### src/rtl/clock_group_reset_sequencer_pkg.sv
`default_nettype none
// ============================================================================
// Module      : clkgrp_pkg
// Description : Shared state encoding and counter sizing for the clock group
//               reset sequencer and its per-member reset leaves.
// Revision    : 1.0 - initial release
// ============================================================================
package clkgrp_pkg;

    typedef logic [1:0] state_t;

    localparam state_t c_st_gate    = 2'd0;
    localparam state_t c_st_hold    = 2'd1;
    localparam state_t c_st_release = 2'd2;
    localparam state_t c_st_run     = 2'd3;

    // Wide enough to hold the largest of the three phase lengths.
    function automatic int cnt_width(input int gate_c, input int hold_c, input int stag_c);
        int m;
        m = gate_c;
        if (hold_c > m) m = hold_c;
        if (stag_c > m) m = stag_c;
        return $clog2(m + 1);
    endfunction

endpackage
`default_nettype wire

### src/rtl/clock_group_reset_sequencer_if.sv
`default_nettype none
// ============================================================================
// Module      : clock_group_reset_sequencer_if
// Description : Group reset request, soft reset requests and the per-member
//               reset / clock-enable outputs of the sequencer.
// Revision    : 1.0 - initial release
// ============================================================================
interface clock_group_reset_sequencer_if #(
    parameter int NUM_MEMBERS = 4
);
    logic                   in_reset;
    logic [NUM_MEMBERS-1:0] soft_reset_req;
    logic [NUM_MEMBERS-1:0] out_reset;
    logic [NUM_MEMBERS-1:0] out_clock_en;
    logic                   ready;
    logic                   busy;

    modport master (
        output in_reset,
        output soft_reset_req,
        input  out_reset,
        input  out_clock_en,
        input  ready,
        input  busy
    );

    modport slave (
        input  in_reset,
        input  soft_reset_req,
        output out_reset,
        output out_clock_en,
        output ready,
        output busy
    );
endinterface
`default_nettype wire

### src/rtl/clock_group_reset_sequencer_member.sv
`default_nettype none
// ============================================================================
// Module      : clock_group_member_reset
// Description : One member's registered reset and clock enable, with its own
//               soft reset hold counter.
// Revision    : 1.0 - initial release
// ============================================================================
module clock_group_member_reset #(
    parameter int HOLD_CYCLES = 16,
    parameter int CNT_W       = 5
) (
    input  wire logic clock,
    input  wire logic reset,
    input  wire logic i_group_reset,
    input  wire logic i_enable,
    input  wire logic i_release,
    input  wire logic i_soft_req,
    output logic      o_reset,
    output logic      o_clock_en,
    output logic      o_soft_active_d
);

    localparam logic [CNT_W-1:0] c_hold = CNT_W'(HOLD_CYCLES);
    localparam logic [CNT_W-1:0] c_one  = CNT_W'(1);

    logic             r_reset_q;
    logic             w_reset_d;
    logic             r_clock_en_q;
    logic             w_clock_en_d;
    logic [CNT_W-1:0] r_cnt_q;
    logic [CNT_W-1:0] w_cnt_d;

    always_comb begin
        w_reset_d    = r_reset_q;
        w_clock_en_d = r_clock_en_q;
        w_cnt_d      = r_cnt_q;
        if (i_enable)  w_clock_en_d = 1'b1;
        if (i_release) w_reset_d    = 1'b0;
        // A new request restarts the hold even mid-soft-reset.
        if (i_soft_req) begin
            w_cnt_d   = c_hold;
            w_reset_d = 1'b1;
        end else if (r_cnt_q != '0) begin
            w_cnt_d = r_cnt_q - c_one;
            if (r_cnt_q == c_one) w_reset_d = 1'b0;
        end
        if (i_group_reset) begin
            w_reset_d    = 1'b1;
            w_clock_en_d = 1'b0;
            w_cnt_d      = '0;
        end
    end

    always_ff @(posedge clock) begin
        if (reset) begin
            r_reset_q    <= 1'b1;
            r_clock_en_q <= 1'b0;
            r_cnt_q      <= '0;
        end else begin
            r_reset_q    <= w_reset_d;
            r_clock_en_q <= w_clock_en_d;
            r_cnt_q      <= w_cnt_d;
        end
    end

    assign o_reset         = r_reset_q;
    assign o_clock_en      = r_clock_en_q;
    assign o_soft_active_d = (w_cnt_d != '0);

endmodule
`default_nettype wire

### src/rtl/clock_group_reset_sequencer.sv
`default_nettype none
// ============================================================================
// Module      : clock_group_reset_sequencer
// Description : Sequences gate / hold / staggered release of a clock group's
//               member resets and handles per-member soft resets in RUN.
// Revision    : 1.0 - initial release
// ============================================================================
module clock_group_reset_sequencer
    import clkgrp_pkg::*;
#(
    parameter int NUM_MEMBERS    = 4,
    parameter int GATE_CYCLES    = 2,
    parameter int HOLD_CYCLES    = 16,
    parameter int STAGGER_CYCLES = 8
) (
    input  wire logic                  clock,
    input  wire logic                  reset,
    clock_group_reset_sequencer_if.slave bus
);

    localparam int CW = cnt_width(GATE_CYCLES, HOLD_CYCLES, STAGGER_CYCLES);
    localparam int IW = $clog2(NUM_MEMBERS) + 1;

    localparam logic [CW-1:0] c_gate_last = CW'(GATE_CYCLES - 1);
    localparam logic [CW-1:0] c_hold_last = CW'(HOLD_CYCLES - 1);
    localparam logic [CW-1:0] c_stag_last = CW'(STAGGER_CYCLES - 1);
    localparam logic [CW-1:0] c_ph_one    = CW'(1);
    localparam logic [IW-1:0] c_members   = IW'(NUM_MEMBERS);
    localparam logic [IW-1:0] c_idx_one   = IW'(1);

    state_t                 r_state_q;
    state_t                 w_state_d;
    logic [CW-1:0]          r_phase_q;
    logic [CW-1:0]          w_phase_d;
    logic [IW-1:0]          r_idx_q;
    logic [IW-1:0]          w_idx_d;
    logic                   r_ready_q;
    logic                   w_ready_d;
    logic                   r_busy_q;
    logic                   w_busy_d;
    logic                   w_enable;
    logic [NUM_MEMBERS-1:0] w_release;
    logic [NUM_MEMBERS-1:0] w_soft_req;
    logic [NUM_MEMBERS-1:0] w_soft_active_d;
    logic [NUM_MEMBERS-1:0] w_out_reset;
    logic [NUM_MEMBERS-1:0] w_out_clock_en;

    always_comb begin
        w_state_d = r_state_q;
        w_phase_d = r_phase_q;
        w_idx_d   = r_idx_q;
        w_enable  = 1'b0;
        w_release = '0;
        case (r_state_q)
            c_st_gate: begin
                if (r_phase_q == c_gate_last) begin
                    w_state_d = c_st_hold;
                    w_phase_d = '0;
                    w_enable  = 1'b1;
                end else begin
                    w_phase_d = r_phase_q + c_ph_one;
                end
            end
            c_st_hold: begin
                // Member 0 is released on the edge that enters RELEASE.
                if (r_phase_q == c_hold_last) begin
                    w_state_d    = c_st_release;
                    w_phase_d    = '0;
                    w_idx_d      = c_idx_one;
                    w_release[0] = 1'b1;
                end else begin
                    w_phase_d = r_phase_q + c_ph_one;
                end
            end
            c_st_release: begin
                if (r_idx_q == c_members) begin
                    w_state_d = c_st_run;
                    w_phase_d = '0;
                end else if (r_phase_q == c_stag_last) begin
                    for (int i = 0; i < NUM_MEMBERS; i++) begin
                        if (r_idx_q == IW'(i)) w_release[i] = 1'b1;
                    end
                    w_idx_d   = r_idx_q + c_idx_one;
                    w_phase_d = '0;
                end else begin
                    w_phase_d = r_phase_q + c_ph_one;
                end
            end
            default: begin
                w_state_d = r_state_q;
            end
        endcase
    end

    assign w_soft_req = bus.soft_reset_req & {NUM_MEMBERS{r_state_q == c_st_run}};
    assign w_ready_d  = (w_state_d == c_st_run) && !(|w_soft_active_d);
    assign w_busy_d   = (w_state_d != c_st_run);

    always_ff @(posedge clock) begin
        if (reset || bus.in_reset) begin
            r_state_q <= c_st_gate;
            r_phase_q <= '0;
            r_idx_q   <= '0;
            r_ready_q <= 1'b0;
            r_busy_q  <= 1'b1;
        end else begin
            r_state_q <= w_state_d;
            r_phase_q <= w_phase_d;
            r_idx_q   <= w_idx_d;
            r_ready_q <= w_ready_d;
            r_busy_q  <= w_busy_d;
        end
    end

    for (genvar g = 0; g < NUM_MEMBERS; g++) begin : g_member
        clock_group_member_reset #(
            .HOLD_CYCLES (HOLD_CYCLES),
            .CNT_W       (CW)
        ) u_member (
            .clock           (clock),
            .reset           (reset),
            .i_group_reset   (bus.in_reset),
            .i_enable        (w_enable),
            .i_release       (w_release[g]),
            .i_soft_req      (w_soft_req[g]),
            .o_reset         (w_out_reset[g]),
            .o_clock_en      (w_out_clock_en[g]),
            .o_soft_active_d (w_soft_active_d[g])
        );
    end

    assign bus.out_reset    = w_out_reset;
    assign bus.out_clock_en = w_out_clock_en;
    assign bus.ready        = r_ready_q;
    assign bus.busy         = r_busy_q;

endmodule
`default_nettype wire

### src/flat_wrapper.sv
// flat-port wrapper written by rule: the top's interface ports become plain ports
module clock_group_reset_sequencer_flat import clkgrp_pkg::*;
#(
    parameter int NUM_MEMBERS    = 4,
    parameter int GATE_CYCLES    = 2,
    parameter int HOLD_CYCLES    = 16,
    parameter int STAGGER_CYCLES = 8
)
  (clock, reset, bus_in_reset, bus_soft_reset_req, bus_out_reset, bus_out_clock_en, bus_ready, bus_busy);
  clock_group_reset_sequencer_if #(.NUM_MEMBERS(NUM_MEMBERS)) bus_i ();
  input  wire logic clock;
  input  wire logic reset;
  input wire logic [$bits(bus_i.in_reset)-1:0] bus_in_reset;
  input wire logic [$bits(bus_i.soft_reset_req)-1:0] bus_soft_reset_req;
  output wire logic [$bits(bus_i.out_reset)-1:0] bus_out_reset;
  output wire logic [$bits(bus_i.out_clock_en)-1:0] bus_out_clock_en;
  output wire logic [$bits(bus_i.ready)-1:0] bus_ready;
  output wire logic [$bits(bus_i.busy)-1:0] bus_busy;
  assign bus_i.in_reset = bus_in_reset;
  assign bus_i.soft_reset_req = bus_soft_reset_req;
  assign bus_out_reset = bus_i.out_reset;
  assign bus_out_clock_en = bus_i.out_clock_en;
  assign bus_ready = bus_i.ready;
  assign bus_busy = bus_i.busy;
  clock_group_reset_sequencer #(.NUM_MEMBERS(NUM_MEMBERS), .GATE_CYCLES(GATE_CYCLES), .HOLD_CYCLES(HOLD_CYCLES), .STAGGER_CYCLES(STAGGER_CYCLES)) u_core (.clock(clock), .reset(reset), .bus(bus_i));
endmodule
### config.mk
export PLATFORM = asap7
export DESIGN_NAME = clock_group_reset_sequencer_flat
export DESIGN_NICKNAME = d
export VERILOG_FILES = /design/src/rtl/clock_group_reset_sequencer_pkg.sv /design/src/rtl/clock_group_reset_sequencer_if.sv /design/src/rtl/clock_group_reset_sequencer_member.sv /design/src/rtl/clock_group_reset_sequencer.sv /design/src/flat_wrapper.sv
export SDC_FILE = /design/constraint.sdc
export NUM_CORES = 1
export LEC_CHECK = 0
export BUFFER_PORTS_ARGS = -buffer_cell BUFx2_ASAP7_75t_R
export CORE_AREA = 1.2 1.2 8.1 8.3
export CORNER = TC
export CTS_BUF_LIST = BUFx16f_ASAP7_75t_R
export DETAILED_ROUTE_END_ITERATION = 10
export DIE_AREA = 0 0 9.3 9.5
export GPL_ROUTABILITY_DRIVEN = 0
export PLACE_DENSITY = 0.83
export SLEW_MARGIN = 20
export SYNTH_ARGS = -nofsm -noshare
export SYNTH_HDL_FRONTEND = slang
export SYNTH_SLANG_ARGS = --single-unit
export TNS_END_PERCENT = 5
### constraint.sdc
# times in ps, capacitances in fF
create_clock -name clock -period 700 [get_ports clock]
set_input_delay 70 -clock clock [delete_from_list [all_inputs] [get_ports clock]]
set_output_delay 70 -clock clock [all_outputs]
set_load 2 [all_outputs]
==> metrics.md <==
| Metric | Value |
|---|---|
| Status | `finished clean` |
| Buffer count from post-CTS setup fixing | `0` |
| Net Sw Power | `35.4 uW` |
| Post-CTS Hold Buffers | `0` |
| Num ports | `17` |
| Die Footprint | `88.4 um2` |
| Sw Share | `roughly 22%` |
| Largest net degree at the start of global routing | `13` |
| Worst-margin pin slew | `100 ps` |
| CTS buffer count | `5` |
| # DRC | `0` |
| Total Nets Final | `235` |
| Core ar. | `approximately 46 um2` |
| Clock tree sinks | `37` |
| #FFs+latches synth | `37` |
| CTS resizes | `0` |
| Row count | `25` |
| Worst Hold Launch | `u_core.g_member[0].u_member.o_clock_en` |
| Post-DRT Antenna Nets | `0` |
| Vias in the first global route | `around 1,700` |
| Leakage | `slightly above 0.03 uW` |
| Worst EP required | `around 730 ps` |
| Yosys warns | `1` |
| M3 GRT Util | `13.3%` |
| WS Path Type | `reg -> reg` |
| R2R Path End | `u_core.bus.ready` |
| Final WL | `463 um` |
| Final worst slack | `about 400 ps` |
| Area growth from synthesis to final layout | `10.4%` |
| Synthesized instance count | `220` |
| Clk slew on worst S/H paths | `a little under 10 ps` |
| M2 usage | `between 15 and 20%` |
| Netlist Area Pre-Place | `between 20 and 30 um2` |
| M4 usage | `between 2 and 3%` |
| Setup Skew | `around 2.9 ps` |
| Power Dens Cells | `4990 nW/um2` |
| Mean Syn Cell Area | `~0.13 um2` |
| GRT Total Usage | `6.69%` |
| Initial DRC count | `66` |
| Maximum vdd drop | `around 2 mV` |
| Skew-Pair Late Insertion Delay | `approximately 41 ps` |
| Vias per cell | `between 6 and 7` |
| DP Area | `30.3 um2` |
| Final max-slew violation count | `0` |
| Mapped Nets | `around 230` |
| Die W | `between 9 and 10 um` |
| Antenna diodes | `0` |
| Leading cell type in the layout, fill and taps excluded | `DFFHQNx1` |
| Ratio of cells with drive above 1 in the final layout | `between 30% and 40%` |
| Seq pwr share | `42.6%` |
| Longest Clk Path Bufs | `2` |
| Most frequent cells in the layout | `DFFHQNx1 (37), INVx1 (25), AND2x2 (17)` |
| Crit share post-route | `between 40% and 50%` |
| F_max | `between 3 and 4 GHz` |
| Congestion Overflow GR | `0` |
| HPWL Detailed | `roughly 340 um` |
| Slew Limit Headroom | `68.7%` |
| Max Cap Violations | `0` |
| CP Max Fanout | `12` |
| Comb power frac | `10.2%` |
| CTS HTree Levels | `2` |
| Reg-to-reg startpoint | `u_core.r_state_q[0]` |
| CP Launch Type | `flip-flop` |
| HP Class | `reg -> reg` |
| Internal power | `roughly 120 uW` |
| Cell variety after synth | `33` |
| Root Buffer | `BUFx16f` |
| RSZ-0062 raised after global routing | `false` |
| CTS tree | `built` |
| Initial core utilization | `62.8%` |
| Die Height | `between 9 and 10 um` |
| Worst Hold Depth | `1` |
| Avg WL per Cell | `approximately 1.7 um` |
| Initial DRT Pass Iterations | `4` |
| Internal reg-to-reg setup slack | `slightly below 400 ps` |
| Pre-CTS setup slack | `between 300 and 400 ps` |
| Clock share of power | `47.2%` |
| Final setup violation count | `0` |
| Busiest grt layer | `M2` |
| Port bufs | `16` |
| Final TNS setup | `0 ps` |
| Hold endpoint | `u_core.g_member[0].u_member.o_clock_en` |
| Fin area | `roughly 32 um2` |
| Critical Path End Type | `flip-flop` |
| Seq/Total Area, Yosys | `37.1%` |
| Critical path data arrival time | `337 ps` |
| Total number of vias | `about 1,900` |
| Tmin final | `between 300 and 400 ps` |
| R2R cell count | `5` |
| First-pass GRT wire length | `between 700 and 800 um` |
| Final hold violations | `0` |
stage by stage:
stage / hold slack (ps) / power, uW / util [%] / std cells
floorplan: 52.3 / 84.4 / - / 220
global route: 57.8 / 164 / 69.4 / 279
detailed placement: 54.3 / 85.9 / 65.5 / 271
finish: 54.0 / 160 / 69.4 / 279
CTS: 54.5 / 161 / 69.4 / 279
global placement: 53.8 / 85.9 / 65.5 / 271
sequential cells by signal (all words and copies together), names as in the netlist:
name and flops:
u_core.g_member.u_member.r_cnt_q 20, u_core.r_phase_q 5, u_core.g_member.u_member.o_reset 4, u_core.r_idx_q 3, u_core.r_state_q 2, u_core.bus.busy 1, u_core.bus.ready 1, u_core.g_member.u_member.o_clock_en 1
cell families (layout without fill, tap and decap cells):
group	count (synthesis)	after routing	share of synthesized area [%]
and+or+nand+nor	88	88	30.1
DFF	37	37	37.1
xor gates and xnor gates	7	7	3.86
AOI/OAI and AO/OA	49	49	20.7
buffers and inverters	39	48	8.32
cell usage after synthesis:
library cell   n  share of area [%]
AND2x2        17                5.1
AND3x1        16                4.8
AND4x1         5                1.8
AND5x1         3                1.2
AND5x2         2                2.0
AO21x1         9                2.7
AO21x2         1               0.35
AO221x2        5                2.8
AO22x1         1               0.45
AO31x2         2                1.6
AO32x1         2               0.80
AOI211x1       1               0.60
AOI21x1        9                3.6
BUFx2         10                2.5
BUFx3          1               0.30
BUFx4f         1               0.40
BUFx6f         3                1.5
DFFHQNx1      37                 37
INVx1         24                3.6
NAND2x1        9                2.7
NAND3x1        1               0.55
NOR2x1        15                4.5
NOR2x2         1               0.50
NOR3x1         4                2.2
OA211x2        4                1.6
OA21x2         9                3.2
OA22x2         6                3.0
OR2x2          1               0.30
OR2x4          1               0.40
OR3x1         11                3.3
OR4x1          2               0.70
XNOR2x2        3                1.7
XOR2x2         4                2.2
power groups by stage:
stage          clock, uW  combinational, uW  sequential, uW
5_1_grt             78.5               17.1            68.3
2_1_floorplan          0               15.0            69.3
3_5_place_dp           0               16.3            69.6
6_report            75.6               16.3            68.2
3_3_place_gp           0               16.2            69.6
4_1_cts             76.1               16.3            68.3
worst max-delay path, stage by stage (launching register included):
cell,delay (ps)
DFFHQNx1,88
NOR2x2,47
AO221x2,52
OA22x2,28
AND5x2,40
AND5x2,40
worst max path at each step:
stage	from	to	slack [ps]	cells past startpoint
final	u_core.r_state_q[0]	u_core.bus.ready	390	5
after global routing	u_core.r_state_q[0]	u_core.bus.ready	387	5
after CTS	u_core.r_state_q[0]	u_core.bus.ready	392	5
after detailed placement	u_core.r_state_q[0]	u_core.bus.ready	388	5
after global placement	u_core.r_state_q[0]	u_core.bus.ready	392	5
after floorplan	u_core.r_state_q[1]	u_core.bus.ready	432	7
cell type report:
type / instances / area, um2
Clock buffer: 5 / 1.60
Clock inverter: 3 / 0.160
Fill cell: 216 / 14.2
Inverter: 24 / 1.05
Multi-Input combinational cell: 144 / 15.9
Sequential cell: 37 / 10.8
Tap cell: 50 / 1.46
Timing Repair Buffer: 16 / 1.17
per-layer routing:
layer	up-vias	routed length, um
M1	774	-
M2	1027	195
M3	95	225
M4	6	38
M5	0	3
M6	0	0
M7	-	0
Note: power is estimated with default switching activity, not from simulation.
